### src/rtl/mul_seq.sv
// mul_seq: iterative 32x32 multiplier for the M-extension mul/mulh/mulhu ops.
// A radix-2 shift-add engine retires one multiplier bit per cycle (LSB first).
// Signed mulh works on operand magnitudes and negates the 64-bit product at the end.
// Each operation is one launch cycle in IDLE, then 32 BUSY cycles, then one DONE cycle.
//
// Ports
//   clk    : single clock; all state changes on the rising edge
//   rst    : synchronous reset, active high
//   start  : M-extension instruction present; sampled only in IDLE
//   op     : 00 mul (low word), 01 mulh (signed, high word),
//            11 mulhu (unsigned, high word), 10 reserved (treated as mul)
//   a, b   : rs1 / rs2 operands; captured at launch
//   stall  : holds PC/fetch and suppresses regwrite; combinational
//   done   : one-cycle pulse in DONE; result is valid for writeback
//   result : selected product word; held until the next DONE or reset
module mul_seq (
    input  logic        clk,
    input  logic        rst,
    input  logic        start,
    input  logic [1:0]  op,
    input  logic [31:0] a,
    input  logic [31:0] b,
    output logic        stall,
    output logic        done,
    output logic [31:0] result
);

    typedef enum logic [1:0] {IDLE, BUSY, DONE} state_t;

    state_t      state, state_nxt;
    logic [4:0]  count;
    logic [63:0] acc;
    logic [63:0] mcand;     // multiplicand, shifted left one bit per step
    logic [31:0] mplier;    // multiplier, shifted right one bit per step
    logic        neg;       // product must be negated (mulh with opposite signs)
    logic        hi;        // select high product word

    logic        signed_op;
    logic [31:0] mag_a, mag_b;
    logic [63:0] acc_nxt, prod;

    // Only mulh is signed. The magnitude of 0x80000000 is 0x80000000, which is
    // correct when it is read as unsigned.
    assign signed_op = (op == 2'b01);
    assign mag_a     = (signed_op && a[31]) ? (~a + 32'd1) : a;
    assign mag_b     = (signed_op && b[31]) ? (~b + 32'd1) : b;

    // On the final BUSY step acc_nxt is the full unsigned product.
    assign acc_nxt = acc + (mplier[0] ? mcand : 64'd0);
    assign prod    = neg ? (~acc_nxt + 64'd1) : acc_nxt;

    always_ff @(posedge clk) begin
        if (rst) state <= IDLE;
        else     state <= state_nxt;
    end

    always_comb begin
        state_nxt = state;
        stall     = 1'b0;
        done      = 1'b0;
        case (state)
            IDLE: begin
                if (start) begin
                    state_nxt = BUSY;
                    stall     = 1'b1;
                end
            end
            BUSY: begin
                stall = 1'b1;
                if (count == 5'd31) state_nxt = DONE;
            end
            DONE: begin
                done      = 1'b1;
                state_nxt = IDLE;
            end
            default: state_nxt = IDLE;
        endcase
        // Reset overrides the outputs, so an aborted op never pulses done or stalls.
        if (rst) begin
            stall = 1'b0;
            done  = 1'b0;
        end
    end

    always_ff @(posedge clk) begin
        if (rst) begin
            count  <= 5'd0;
            acc    <= 64'd0;
            mcand  <= 64'd0;
            mplier <= 32'd0;
            neg    <= 1'b0;
            hi     <= 1'b0;
            result <= 32'd0;
        end else begin
            case (state)
                IDLE: begin
                    if (start) begin
                        count  <= 5'd0;
                        acc    <= 64'd0;
                        mcand  <= {32'd0, mag_a};
                        mplier <= mag_b;
                        neg    <= signed_op & (a[31] ^ b[31]);
                        hi     <= op[0];
                    end
                end
                BUSY: begin
                    acc    <= acc_nxt;
                    mcand  <= {mcand[62:0], 1'b0};
                    mplier <= {1'b0, mplier[31:1]};
                    count  <= count + 5'd1;
                    // Register the result as DONE is entered. It is then visible
                    // during the done pulse and held afterwards.
                    if (count == 5'd31)
                        result <= hi ? prod[63:32] : prod[31:0];
                end
                default: ;
            endcase
        end
    end

endmodule
### config.mk
export PLATFORM = ihp-sg13g2
export DESIGN_NAME = mul_seq
export DESIGN_NICKNAME = d
export VERILOG_FILES = /design/src/rtl/mul_seq.sv
export SDC_FILE = /design/constraint.sdc
export NUM_CORES = 1
export LEC_CHECK = 0
export BUFFER_PORTS_ARGS = -buffer_cell sg13g2_buf_2
export CORE_AREA = 20 20 326 329
export CTS_CLUSTER_DIAMETER = 50
export DETAILED_ROUTE_END_ITERATION = 16
export DIE_AREA = 0 0 346 349
export HOLD_SLACK_MARGIN = 0.06
export SYNTH_ARGS = -nofsm -noshare
export SYNTH_HDL_FRONTEND = slang
export SYNTH_SLANG_ARGS = --single-unit
### constraint.sdc
create_clock -name clk -period 4.1 [get_ports clk]
set_input_delay 0.82 -clock clk [delete_from_list [all_inputs] [get_ports clk]]
set_output_delay 0.82 -clock clk [all_outputs]
set_load 0.02 [all_outputs]
After elaboration in Yosys (flattened, before gate mapping). Cells that the tools add are included.

Reductions and logical operators: 8. Mux-type cells: 21. Eq/ne operators: 6. Bitwise gates (word level): 5. $add $sub $neg: 5.

Operators by type and width (number): 2-to-1 mux 64 bit (4); case mux 64 bit (2 select lines) (2); 2-to-1 mux 32 bit (4); adder 32 x 1 -> 32 bit, second input constant (2); adder 64 x 1 -> 64 bit, second input constant (1); adder 64 bit (1); inverter 32 bit (2); inverter 64 bit (1); case mux 32 bit (2 select lines) (1); case mux 5 bit (2 select lines) (1); AND reduction 2 bit (4); adder 5 x 1 -> 5 bit, second input constant (1); equality test 5 bit, second input constant (1); 2-to-1 mux 5 bit (1); equality test 2 x 1 -> 1 bit, second input constant (2); 2-to-1 mux 1 bit (4); 2-to-1 mux 2 bit (2); inequality test 2 bit, second input constant (2); case mux 2 bit (2 select lines) (1); equality test 2 bit, second input constant (1); logical AND 1 bit (2); zero test 2 bit (1); case mux 1 bit (2 select lines) (1); nonzero test 2 bit (1); other kinds (2) (2).

Register bits: 201. Logic and storage cells: 53. Input port bits: 69.

Longest topological paths before layout. Gate-level depths: netlist (run 1).

Depth in word-level cells: 6. Depth in mapped cells: 27. Mapped depth without buffers: 16.

Least setup slack after synthesis (run 1). Ideal clock, no wire load.

Path type: input to register. Start point: input b[0]. End point: register mplier[30]. Stages on the path: 20. Data arrival time: 3201 ps. Required time: 3974 ps. Slack: 773 ps. Path through: or4_1 > buf_1 > nor4_1 > nand3_1 > or3_1 > buf_1 > or4_1 > nor4_1 > nand2b_1 > buf_1 > nor4_1 > nand2b_1 > or3_1 > buf_1 > nor4_1 > nand2b_1 > nand2_1 > xnor2_1 > nand2_1 > a21oi_1.

Longest elaborated chain between the ends: 5.

Ends and longest elaborated chain: start: declaration (line 22) `input logic [31:0] b,`; inverter 32 bit (line 46) `assign mag_b = (signed_op && b[31]) ? (~b + 32'd1) : b;`; adder 32 x 1 -> 32 bit (line 46); 2-to-1 mux 32 bit (line 46); 2-to-1 mux 32 bit (line 97) `if (start) begin`; case mux 32 bit (2 select lines) (line 95) `case (state)`; end signal: assignment (line 101) `mplier <= mag_b;`; end signal: assignment (line 109) `mplier <= {1'b0, mplier[31:1]};`; end: declaration (line 34) `logic [31:0] mplier;`.

Every way passes these cells. The select of a mux whose other input is x is not followed. A chain may end at the register's enable or synchronous reset.

Worst setup path after layout (run 1).
Start point: register mplier[0]. End point: register result[15].

Longest elaborated chain between the ends: 6.

Ends and longest elaborated chain: 2-to-1 mux 64 bit * (line 49) `assign acc_nxt = acc + (mplier[0] ? mcand : 64'd0);`; adder 64 bit * (line 49); inverter 64 bit (line 50) `assign prod = neg ? (~acc_nxt + 64'd1) : acc_nxt;`; adder 64 x 1 -> 64 bit (line 50); 2-to-1 mux 64 bit * (line 50); 2-to-1 mux 32 bit * (line 114) `result <= hi ? prod[63:32] : prod[31:0];`; end signal: assignment (line 114); end: declaration (line 25) `output logic [31:0] result`.

Every way passes the cells marked *; elsewhere a longest branch is shown, timed or not.

==> results of run 1 <==
-- critical path: stages, from the launching register on --
cell	delay, ns
dfrbpq_1	0.24
buf_2	0.16
buf_2	0.14
buf_1	0.14
a21oi_1	0.06
nor3_1	0.30
and3_1	0.26
nand3_1	0.11
o21ai_1	0.35
nor2_1	0.17
o21ai_1	0.15
xor2_1	0.26
and4_1	0.27
and4_1	0.23
buf_1	0.15
nand3_1	0.26
o21ai_1	0.16
nand4_1	0.15
a21oi_1	0.13
-- layer usage --
layer | up-vias | global-route usage [%] | wire (um)
Metal1 | 10800 | - | -
Metal2 | 9792 | 21.6 | 42000
Metal3 | 632 | 15.7 | 41000
Metal4 | 10 | 0.306 | 4660
Metal5 | - | 0 | 118
-- cells by family (layout without fill, tap and decap cells) --
group | count (synthesis) | after routing | share of synthesized area [%]
simple gates | 1284 | 1284 | 30.7
compound gates | 814 | 814 | 22.5
buf+inv | 482 | 591 | 10.4
xor+xnor | 207 | 207 | 8.29
flops | 201 | 201 | 27.2
mux | 17 | 17 | 0.851
other cells | 1 | 201 | 0.0200
-- stage by stage --
| stage | worst slack, ns | area, um2 |
|---|---|---|
| after floorplan | 0.773 | 37700 |
| after global placement | 0.418 | 37600 |
| after detailed placement | 0.388 | 37600 |
| after CTS | 0.324 | 40700 |
| after global routing | 0.0174 | 40800 |
| final | 0.258 | 40800 |
-- placed cells by master, fill, tap and decap left out, drive strengths merged, types with 32 or more instances in the layout --
| cell | netlist | routed |
|---|---|---|
| nor4 | 32 | 32 |
| nand2 | 335 | 335 |
| xor2 | 91 | 91 |
| tiehi | 1 | 201 |
| a22oi | 206 | 206 |
| nand2b | 42 | 42 |
| o21ai | 286 | 286 |
| nor2b | 80 | 80 |
| and3 | 38 | 38 |
| inv | 81 | 100 |
| xnor2 | 116 | 116 |
| nor3 | 84 | 84 |
| or2 | 53 | 53 |
| nand4 | 46 | 46 |
| and2 | 78 | 78 |
| nand3 | 113 | 113 |
| a21oi | 233 | 233 |
| dfrbpq | 201 | 201 |
| buf | 401 | 491 |
| a21o | 43 | 43 |
| a221oi | 46 | 46 |
| nor2 | 309 | 309 |
-- area by class of cell --
class / instances / area (um2)
Fill cell: 6002 / 52900
Multi-Input combinational cell: 2322 / 22600
Sequential cell: 201 / 9850
Timing Repair Buffer: 422 / 3270
Clock buffer: 69 / 2980
Tie cell: 201 / 1460
Inverter: 81 / 445
Clock inverter: 19 / 129
-- power by group --
part / internal, mW / switching (mW)
Sequential: 2.72 / 0.0360
Combinational: 0.185 / 0.383
Clock: 2.34 / 0.884
Total: 5.24 / 1.30
-- state kept, by name, summed over array words and instances, names as in the netlist --
name and flops:
state 2, result 32, mcand 64, neg 1, acc 64, hi 1
count 5, mplier 32
-- worst max-delay path by stage --
stage | startpoint | to
2_1_floorplan | b[0] | mplier[30]
3_3_place_gp | a[0] | mcand[31]
3_5_place_dp | a[0] | mcand[31]
4_1_cts | mplier[0] | result[30]
5_1_grt | mplier[0] | result[26]
6_report | mplier[0] | result[15]
==> qor.csv, run 1 <==
metric;value;unit
status;complete, no violations;
gpl congestion;0.545;
Post-Layout Cell Count;3315;
CTS tree;done;
top cells by area, synth;dfrbpq_1 (27%), o21ai_1 (7.2%), nand2_1 (6.7%);
Hold Crit Class;reg -> reg;
Hold Path Stages;2;
Crit path required time;4.24;ns
initial DRC count;1265;
Clock Skew;0.00703;ns
Startpoint Class;register;
final hold vios;0;
Post-synth top cells;nand2_1 (334), buf_1 (325), nor2_1 (308), o21ai_1 (286), a21oi_1 (233);
final setup violation count;0;
total power divided by cell area;161;nW/um2
number of global-route vias before repair;20800;
Detailed Place HPWL;71400;um
final worst path period need;3.84;ns
fmax;260;MHz
nature of the critical path endpoint;register;
Clk pin slew, worst setup/hold paths;0.02;ns
Worst Path Arrival;3.98;ns
Resize count post-CTS;0;
LEAKAGE;3460;nW
Worst R2R Setup Slack;0.26;ns
CTS Hold Bufs;0;
final net count;3348;
# rows;81;
worst hold margin;0.297;ns
area added between synthesis and finish;12.4;%
distinct cell type count after synthesis;35;
die width;346;um
RSZ-0062 raised after global routing;false;
Critical R2R Capture;result[15];
total CTS buffers;50;
port buffer count;102;
DR vias/cell;6.42;
Worst R2R Start;mplier[0];
Hold Crit Endpoint;result[17];
Clock Latency Late Sink;0.28;ns
worst-margin pin slew;0.647;ns
DR vias;21300;
register bit total from synthesis;201;
Die Y-Extent;349;um
Antenna Nets Post-Route;0;
GRT Total Usage;9.24;%
grt ovf;0;
core footprint;93600;um2
initial antenna violation count;0;
clk buf depth;3;
yosys synthesis warning count;1;
sequential area share after synthesis;27.2;%
first-pass GRT wire length;135000;um
DRT Pass-1 Iters;5;
peak supply drop;3.28;mV
Rel. slew slack;74.2;%
share of layout cells above drive strength 1;5.85;%
total routed wirelength;87800;um
average wire per standard cell;26.5;um
clock root buffer;buf_16;
placed cell count;3223;
top cell type by total area after synthesis;dfrbpq_1;
Tot Pwr;6.55;mW
count leader, synth;nand2_1;
Antenna Cells;0;
area share of the largest cell type after synthesis;27.2;%
dominant synthesized flop cell;dfrbpq_1;
largest fanout on the critical path;8;
crit path kind;reg -> reg;
Util after Layout;43.5;%
post-route setup TNS;0;ns
I/O pin cnt;103;
Initial Util;38.7;%
Cells after Synth;3006;
Slew Viols, Final;0;
clk sink count;201;
max-cap violations;0;
max-fanout violation count;0;
HP Start;result[17];
H-tree level count;3;
post-CTS setup buffers;0;
Avg Inst Size Synth;12.1;um2
DRC Markers;0;
n_taps;0;
die area;121000;um2
largest net degree at the start of global routing;9;
r2r worst-path depth;18;
crit share post-route;93.7;%
synthesized cell area;36300;um2
No activity file was read; power rests on OpenSTA's default activity.
==> run 2: changes to the inputs <==
--- a/config.mk
+++ b/config.mk
@@ -13,2 +13,3 @@
 export HOLD_SLACK_MARGIN = 0.06
+export SKIP_LAST_GASP = 1
 export SYNTH_ARGS = -nofsm -noshare
==> constraint.sdc (replaced) <==
create_clock -name clk -period 4.1 [get_ports clk]
set_input_delay 0.615 -clock clk [delete_from_list [all_inputs] [get_ports clk]]
set_output_delay 0.615 -clock clk [all_outputs]
set_load 0.02 [all_outputs]
==> run 2 against run 1 <==
Wire length is 1.1% higher. Non-clock buffer count is 8 lower. Total power is 2.0% higher. Maximum frequency is 0.59% lower. First-iteration DRC count is 8.2% higher. Highest routed layer unchanged.
==> qor.csv, run 2 (synthesized netlist as in run 1, its figures left out) <==
metric;value;unit
max-cap violations;0;
crit share post-route;94.3;%
Antenna Nets Post-Route;0;
Worst Setup SP;mplier[0];
total power divided by cell area;163;nW/um2
Slew Viols, Final;0;
cells along the critical path;buf_1 -> buf_4 -> buf_1 -> buf_1 -> buf_1 -> buf_2 -> buf_2 -> buf_2 -> o21ai_1 -> nand3_1 -> o21ai_1 -> nand2_1 -> or3_1 -> a21oi_1 -> or2_1 -> a21oi_1 -> nand3_1 -> nor2_1 -> nand4_1 -> or2_1 -> or2_1 -> o21ai_1 -> mux2_1 -> a21oi_1;
average wire per standard cell;26.9;um
DR vias/cell;6.41;
status;complete, no violations;
largest net degree at the start of global routing;9;
CP endpoint;result[25];
Clk pin slew, worst setup/hold paths;0.02;ns
crit path kind;reg -> reg;
grt ovf;0;
initial DRC count;1369;
I/O pin cnt;103;
Worst R2R Start;mplier[0];
Antenna Cells;0;
LEAKAGE;3450;nW
DRT Pass-1 Iters;5;
Worst R2R Setup Slack;0.24;ns
Tot Pwr;6.67;mW
RSZ-0062 raised after global routing;false;
Startpoint Class;register;
leading cell type in the layout, fill and taps excluded;nand2_1;
GRT Total Usage;9.37;%
Clock Latency Late Sink;0.28;ns
port buffer count;102;
max-fanout violation count;0;
clk sink count;201;
peak supply drop;7.08;mV
worst-margin pin slew;0.529;ns
final hold vios;0;
Crit path required time;4.25;ns
delay-heaviest family, CP;simple AND/OR/NAND/NOR gates;
Clock Skew;0.00976;ns
Critical Path Most Common Cell;buf_1;
worst path bufs/invs;8;
DRC Markers;0;
final net count;3340;
fmax;259;MHz
n_taps;0;
gpl congestion;0.547;
H-tree level count;3;
largest fanout on the critical path;8;
Largest regs;acc x64, mcand x64;
Worst Setup Slack, final;0.235;ns
Initial Util;38.7;%
DR vias;21200;
Detailed Place HPWL;72300;um
Worst Path Arrival;4.02;ns
die width;346;um
# rows;81;
CTS tree;done;
first-pass GRT wire length;136000;um
commonest non-fill, non-tap cells in the layout;nand2_1 (334), nor2_1 (308), buf_1 (297);
r2r worst-path depth;24;
Die Y-Extent;349;um
Slowest-stage cell, CP;nand3_1;
Rel. slew slack;78.9;%
final worst path period need;3.86;ns
number of global-route vias before repair;20500;
CTS Hold Bufs;0;
Crit path depth;24;
clock root buffer;buf_16;
post-route setup TNS;0;ns
pre-CTS WS;0.233;ns
nature of the critical path endpoint;register;
initial antenna violation count;0;
Hold Crit Class;reg -> reg;
share of layout cells above drive strength 1;6.35;%
clk buf depth;3;
final setup violation count;0;
area added between synthesis and finish;12.7;%
Critical R2R Capture;result[25];
CP peak stage delay;0.35;ns
die area;121000;um2
total routed wirelength;88800;um
total CTS buffers;50;
core footprint;93600;um2
run 2: how the worst min path moves through the flow:
stage               startpoint         end  cells past startpoint
global placement    result[15]  result[15]                      2
CTS                 mplier[31]  mplier[31]                      2
floorplan           mplier[31]  mplier[31]                      2
finish               mcand[32]   mcand[33]                      2
global route        result[15]  result[15]                      2
detailed placement  mplier[31]  mplier[31]                      2
run 2: power breakdown:
group / switching, mW / internal (mW)
registers: 0.0374 / 2.72
clock network: 0.899 / 2.44
logic: 0.387 / 0.187
run 2: area by class of cell:
type	count	area, um2
clock buffer	73	3120
clock inverter	14	114
fill	6055	52800
inverter	81	445
multi-input combinational	2322	22600
sequential	201	9850
tie	201	1460
timing repair buffer	414	3240
run 2: tightest hold or removal path: stages (launching register included):
cell,delay [ns]
dfrbpq_1,0.17
a22oi_1,0.06
nor2_1,0.03
run 2: layer usage:
layer / wire, um / part of all wire, % / global-route usage [%] / vias to the layer above
Metal5: 69 / 0.078 / 0 / -
Metal3: 41800 / 47 / 16.0 / 654
Metal1: - / - / - / 10800
Metal4: 4400 / 5.0 / 0.0527 / 13
Metal2: 42500 / 48 / 22.0 / 9713
run 2: per-stage QoR:
step	utilization (%)	instance area (um2)	hold WS, ns	instances
6_report	43.6	40800	0.300	3306
5_1_grt	43.6	40800	0.313	3306
4_1_cts	43.5	40800	0.301	3297
3_5_place_dp	40.1	37500	0.294	3210
3_3_place_gp	40.1	37500	0.289	3209
2_1_floorplan	-	37700	0.274	3206
run 2: what timing repair did:
action | 4_1_cts | 5_1_grt
resized for setup | 0 | 2
endpoints found under the setup margin | 0 | 10
setup buffers | 0 | 9
==> run 3: changes to the inputs <==
Settings changed: CAP_MARGIN from default to 20, CORE_AREA 20 20 326 329 to 18 18 324 327, DIE_AREA 0 0 346 349 to 0 0 342 345.
==> run 3 against run 2 <==
Count of clock-buffer cells in the layout down 11. Non-clock buffer count up 14. Core utilization down 0.36 points. Wire length down 1.5%. Design area down 0.82%. Final cell count up 0.15%. Combinational power up 1%. Worst setup slack better by 0.11 ns. Die area down 2.3%. Clock power down 13%. First-iteration DRC count down 16%. Maximum frequency up 3.1%.
==> qor.csv, run 3 (synthesized netlist as in run 1, its figures left out) <==
metric;value;unit
total routed wirelength;87400;um
Largest regs;acc x64, mcand x64;
Hold Path Stages;2;
port buffer count;102;
max-fanout violation count;0;
Initial Util;38.7;%
Worst R2R Start;mplier[0];
I/O pin cnt;103;
peak supply drop;4.99;mV
LEAKAGE;3470;nW
post-route setup TNS;0;ns
area added between synthesis and finish;11.7;%
gpl congestion;0.550;
Antenna Cells;0;
Clk pin slew, worst setup/hold paths;0.02;ns
Crit path required time;4.24;ns
CTS tree;done;
# rows;81;
Antenna Nets Post-Route;0;
Clock Latency Late Sink;0.28;ns
share of layout cells above drive strength 1;5.86;%
Worst Setup SP;mplier[0];
n_taps;0;
largest net degree at the start of global routing;9;
average wire per standard cell;26.4;um
number of global-route vias before repair;20700;
die width;342;um
CTS Hold Bufs;0;
Critical Path Most Common Cell;buf_1;
DRC Markers;0;
nature of the critical path endpoint;register;
Hold Crit Class;reg -> reg;
core footprint;93600;um2
HP Start;result[18];
crit share post-route;91.5;%
total power divided by cell area;154;nW/um2
largest fanout on the critical path;8;
final worst path period need;3.75;ns
final hold vios;0;
DR vias/cell;6.36;
initial DRC count;1155;
clk sink count;201;
RSZ-0062 raised after global routing;false;
max-cap violations;0;
H-tree level count;3;
initial antenna violation count;0;
die area;118000;um2
Startpoint Class;register;
DRT Pass-1 Iters;5;
Tot Pwr;6.26;mW
crit path kind;reg -> reg;
final setup violation count;0;
Die Y-Extent;345;um
Critical R2R Capture;result[20];
worst-margin pin slew;0.537;ns
leading cell type in the layout, fill and taps excluded;nand2_1;
Clock Skew;0.00904;ns
total CTS buffers;49;
Slew Viols, Final;0;
DR vias;21100;
GRT Total Usage;9.52;%
Detailed Place HPWL;71200;um
final net count;3353;
Rel. slew slack;78.6;%
grt ovf;0;
Slowest-stage cell, CP;nand4_1;
first-pass GRT wire length;135000;um
Hold Crit Endpoint;result[18];
worst hold margin;0.300;ns
Worst Path Arrival;3.89;ns
clock root buffer;buf_16;
clk buf depth;3;
cells along the critical path;buf_2 -> buf_2 -> buf_1 -> buf_1 -> buf_1 -> o21ai_1 -> nand3_1 -> nand3_1 -> nand2_1 -> or2_1 -> nand3b_1 -> a21oi_1 -> buf_1 -> a21oi_1 -> a21oi_1 -> xnor2_1 -> and3_1 -> nand4_1 -> nand2b_1 -> o21ai_1 -> xor2_1 -> a221oi_1;
Util after Layout;43.3;%
status;complete, no violations;
CP peak stage delay;0.30;ns
Worst R2R Setup Slack;0.35;ns
r2r worst-path depth;22;
commonest non-fill, non-tap cells in the layout;nand2_1 (334), buf_1 (315), nor2_1 (308);
fmax;267;MHz
run 3: cell count changes in the layout (fill, tap and decap cells not counted), sizes merged:
cell  change
inv       +2
buf       +3
run 3: layer usage:
layer	GRT usage (%)	vias up	routed length, um	share of wire [%]
Metal5	0.0231	-	151	0.17
Metal4	0.636	18	4320	4.9
Metal3	16.1	558	41000	47
Metal2	21.9	9670	42000	48
Metal1	-	10800	-	-
run 3: power breakdown:
group / switching, mW / total, mW / internal, mW
Sequential: 0.0353 / 2.75 / 2.72
Combinational: 0.390 / 0.581 / 0.190
Clock: 0.831 / 2.92 / 2.09
Total: 1.26 / 6.26 / 5.00
run 3: how the worst max path moves through the flow:
stage | to | depth (start not counted) | slack, ns
after detailed placement | result[11] | 17 | 0.18
final | result[20] | 22 | 0.35
after CTS | result[11] | 17 | 0.17
after floorplan | result[26] | 25 | 0.88
after global routing | result[15] | 18 | 0.01
after global placement | result[11] | 17 | 0.30
run 3: timing repair:
action,CTS,global route
resized for setup,0,1
setup endpoints to repair,0,21
setup buffers,0,12
run 3: cell type report:
class	instances	area, um2
timing repair buffer	428	3360
inverter	81	445
multi-input combinational	2322	22600
fill	5996	53100
tie	201	1460
clock buffer	62	2660
clock inverter	16	112
sequential	201	9850
run 3: critical path, delay by kind of cell, from the launching register on:
kind	cells	cell delay, ns
buffers and inverters	6	0.93
DFF	1	0.25
xor gates and xnor gates	2	0.30
and+or+nand+nor	8	1.36
AOI/OAI and AO/OA	6	0.78
run 3: through the flow:
stage / cell area (um2) / std cells / setup slack, ns
finish: 40500 / 3311 / 0.350
global route: 40500 / 3311 / 0.0139
CTS: 40400 / 3299 / 0.170
detailed placement: 37600 / 3221 / 0.181
global placement: 37600 / 3221 / 0.295
floorplan: 37700 / 3206 / 0.882
